$ cat src/rtl/inst_cache.sv
// Direct-mapped, read-only instruction cache. A hit answers in the same cycle.
// A miss fills one 256-bit line from physical memory through a single request.
module inst_cache #(
  parameter int S_INDEX = 3
) (
  input  logic         clk,
  input  logic         reset,
  input  logic         inst_read,
  input  logic [31:0]  inst_addr,
  output logic [31:0]  inst_rdata,
  output logic         inst_resp,
  output logic         pmem_read,
  output logic [31:0]  pmem_address,
  input  logic [255:0] pmem_rdata,
  input  logic         pmem_resp
);

  localparam int SETS  = 1 << S_INDEX;
  localparam int TAG_W = 27 - S_INDEX;

  typedef enum logic [0:0] {IDLE = 1'b0, FETCH = 1'b1} state_t;

  state_t             state;
  state_t             state_next;
  logic [SETS-1:0]    valid;
  logic [TAG_W-1:0]   tags  [SETS];
  logic [255:0]       lines [SETS];
  logic [31:0]        fill_addr;

  logic [S_INDEX-1:0] idx;
  logic [S_INDEX-1:0] fill_idx;
  logic [TAG_W-1:0]   tag;
  logic [TAG_W-1:0]   fill_tag;
  logic [2:0]         word_sel;
  logic               hit;
  logic               latch_miss;
  logic               fill_done;
  logic               unused_bits;

  assign idx          = inst_addr[4+S_INDEX:5];
  assign tag          = inst_addr[31:5+S_INDEX];
  assign word_sel     = inst_addr[4:2];
  assign fill_idx     = fill_addr[4+S_INDEX:5];
  assign fill_tag     = fill_addr[31:5+S_INDEX];
  assign unused_bits  = ^inst_addr[1:0];

  assign hit          = inst_read && valid[idx] && (tags[idx] == tag);
  assign inst_rdata   = lines[idx][{word_sel, 5'b00000} +: 32];
  // The latched line address, not the live request, drives the fill.
  assign pmem_address = fill_addr;

  always_comb begin
    state_next = state;
    inst_resp  = 1'b0;
    pmem_read  = 1'b0;
    latch_miss = 1'b0;
    fill_done  = 1'b0;
    case (state)
      IDLE: begin
        if (hit) begin
          inst_resp = 1'b1;
        end else if (inst_read) begin
          latch_miss = 1'b1;
          state_next = FETCH;
        end else begin
          state_next = IDLE;
        end
      end
      FETCH: begin
        pmem_read = 1'b1;
        if (pmem_resp) begin
          fill_done  = 1'b1;
          state_next = IDLE;
        end else begin
          state_next = FETCH;
        end
      end
      default: state_next = IDLE;
    endcase
  end

  always_ff @(posedge clk or posedge reset) begin
    if (reset) begin
      state     <= IDLE;
      fill_addr <= 32'h0000_0000;
      valid     <= {SETS{1'b0}};
    end else begin
      state <= state_next;
      if (latch_miss) begin
        fill_addr <= {inst_addr[31:5], 5'b00000};
      end
      if (fill_done) begin
        valid[fill_idx] <= 1'b1;
      end
    end
  end

  // Tag and data arrays are deliberately not reset; valid bits guard them.
  always_ff @(posedge clk) begin
    if (fill_done) begin
      lines[fill_idx] <= pmem_rdata;
      tags[fill_idx]  <= fill_tag;
    end
  end

endmodule

$ cat config.mk
export PLATFORM = ihp-sg13g2
export DESIGN_NAME = inst_cache
export DESIGN_NICKNAME = d
export VERILOG_FILES = /design/src/rtl/inst_cache.sv
export SDC_FILE = /design/constraint.sdc
export NUM_CORES = 2
export LEC_CHECK = 0
export BUFFER_PORTS_ARGS = -buffer_cell sg13g2_buf_2
export CORE_MARGIN = 30
export CORE_UTILIZATION = 35
export CTS_CLUSTER_SIZE = 4
export DETAILED_ROUTE_END_ITERATION = 10
export PLACE_DENSITY = 0.54
export SLEW_MARGIN = 15
export SYNTH_ARGS = -nofsm -noshare
export SYNTH_HDL_FRONTEND = slang
export SYNTH_SLANG_ARGS = --single-unit
$ cat constraint.sdc
create_clock -name clk -period 1.9 [get_ports clk]
set_clock_uncertainty 0.2 [all_clocks]
set_input_delay 0.095 -clock clk [delete_from_list [all_inputs] [get_ports clk]]
set_output_delay 0.095 -clock clk [all_outputs]
set_load 0.05 [all_outputs]
==> metrics <==
drt first-iter violations=2088; # setup viols final=41; Min-Delay Path Depth=1; CTS H-tree depth=7; Die Wd=794.9 um; WL per Instance=41.09 um; Die Span Y=794.9 um; initial antenna violation count=66; DRT antenna net count=0; crit-path cells=mux4_1 > mux4_1 > nor2b_2 > a21oi_2 > buf_8 > o21ai_1 > buf_4; Tightest Pin Transition=0.3356 ns; Most common cell on crit path=mux4_1; CP delay by family, top=multiplexers; first-pass GRT wire length=618.5 mm; post-synth top area share=0.5899; pins over their fanout limit=5; CTS Root Cell=buf_16; number of cell rows=194; cts bufs inserted=766; well tap count=0; placed cell areas=216600 um^2; Area Growth Syn to Fin=40.37%; synthesized area=189000 um^2; initial cell density of the core=0.3510; routed via count=61050; dpl cells=9065; worst skew pair latency=0.54 ns; Die Area=631900 um^2; max cap viols=0; CP arrival=1.96 ns; Remaining DRCs=0; Yosys reg bits=2276; clock tree sinks=2276; fin cells=10550; largest net degree at the start of global routing=17; pwr dens=841.7 nW/um^2; CP bufs+invs=2; DPL Wire Length=323.0 mm; Worst setup SP type=flip-flop; core area=538600 um^2; Avg Synthesized Cell Area=30.34 um^2; Final period util=1.185; Netlist cell types=28; status=finished, violations left; vias in the first global route=70490; most common cell after layout, fill and taps aside=mux2_1; Bufs on Longest Clock Path=5; crit-path max FO=2; io pins=358; most frequent cells in the layout=mux2_1, tiehi, dfrbpq_1, buf_16, mux4_1; Final WS setup=-0.3511 ns; Crit Path Class=flip-flop to output port; slowest stage delay, CP=0.24 ns; sequential area share after synthesis=0.5899; WHS=0.1081 ns; Slowest cell on crit path=mux4_1; WL final=433.4 mm; Fmax achieved=444.2 MHz; # nets final=10780; Ys Warns=1; synth top area cells=dfrbpq_1, mux2_1, mux4_1; Power, Total=0.2233 W; number of vias per cell=5.787; peak supply drop=18750 uV; CTS tree=built; TritonRoute pass-1 iters=5; failing checks=max-fanout violations, negative setup slack; GPL Wtd Cong=0.5011; cell taking the most area after synthesis=dfrbpq_1; R2R depth=11; WP depth=7; global route total overflow=0; all-layer global routing usage=0.08754; LEAKAGE=19810 nW; RSZ-0062 raised after global routing=true; min Tclk post-route=2.251 ns; Syn Inst Count=6230; Slew Viols, Final=0; ratio of cells with drive above 1 in the final layout=0.1924; relative slew slack=0.8662; clock-pin slew on the worst setup and hold paths=0.02 ns; Post-Layout Inst Area=265300 um^2; Hold Fails Final Rpt=0; IO buf count=350; Hold Path Class=flip-flop to flip-flop; Worst Path Required=1.60 ns; crit end category=output port
-- metal layers --
| layer | routed length (um) | GRT usage | vias up |
|---|---|---|---|
| Metal5 | 729 | 0 | - |
| Metal4 | 2421 | 0.0005972 | 88 |
| Metal3 | 200000 | 0.1501 | 369 |
| Metal2 | 230300 | 0.2039 | 28360 |
| Metal1 | - | - | 32230 |
-- flip-flops by register name, summed over array words and instances (netlist names) --
signal        flops
pmem_address     27
lines          2048
valid             8
tags            192
state             1
-- synthesized netlist by cell type (all sizes together) --
master / n
tielo: 1
mux2: 2358
nand2: 27
buf: 737
xnor2: 24
or2: 8
nor4: 1
nand4: 5
nand2b: 14
nor3: 3
inv: 1
a21oi: 27
nand3: 4
o21ai: 29
nor2b: 18
dfrbpq: 2276
nor2: 13
mux4: 681
nand3b: 1
tiehi: 1
and2: 1
-- where the power goes --
| group | switching, W | internal [W] | total [W] |
|---|---|---|---|
| Combinational | 0.0114 | 0.0221 | 0.0335 |
| Clock | 0.0218 | 0.0627 | 0.0845 |
| Sequential | 0.00809 | 0.0973 | 0.105 |
| Total | 0.0413 | 0.182 | 0.223 |
-- kinds of logic (layout without fill, tap and decap cells) --
logic type | Yosys count | in the layout | synth area share
multiplexers | 3039 | 3039 | 0.3636
flip-flops | 2276 | 2276 | 0.5899
XOR/XNOR | 24 | 24 | 0.001843
AND/OR/NAND/NOR | 95 | 95 | 0.004348
other | 2 | 2255 | 0.00007679
AO/OA/AOI/OAI | 56 | 56 | 0.002716
buffers and inverters | 738 | 2803 | 0.03755
-- through the flow --
stage          setup slack (ns)  setup TNS [ns]  utilization
2_1_floorplan           0.03036               0            -
3_3_place_gp            -0.8081          -21.84       0.4021
3_5_place_dp            -0.8134          -23.97       0.4022
4_1_cts                 -0.5901          -24.93       0.4916
5_1_grt                 -0.7660          -21.47       0.4926
6_report                -0.3511          -5.139       0.4927
-- timing repair --
| item | CTS | global route |
|---|---|---|
| pin swaps | 24 | 21 |
| endpoints found under the setup margin | 145 | 373 |
| hold buffers | 575 | 0 |
| resized for setup | 169 | 75 |
| hold endpoints to repair | 2127 | 0 |
| setup buffers | 60 | 32 |
-- cell type report --
type                       count  area [um^2]
fill                       27870       273200
sequential                  2276       111600
multi-input combinational   3214        70670
clock buffer                 823        37330
timing repair buffer        1979        29340
tie                         2245        16290
antenna                       10        54.43
inverter                       1        5.443
-- worst paths after layout --
path                              start  slack [ns]               end
min                            valid[2]        0.11          valid[2]
min reg2reg                    valid[2]        0.11          valid[2]
min in group asynchronous         reset        0.16   pmem_address[8]
max in group asynchronous         reset        1.05          valid[2]
max                        lines[7][27]       -0.35    inst_rdata[27]
max reg2reg                 tags[7][20]       -0.02  pmem_address[31]
Note: power is estimated with default switching activity, not from simulation.
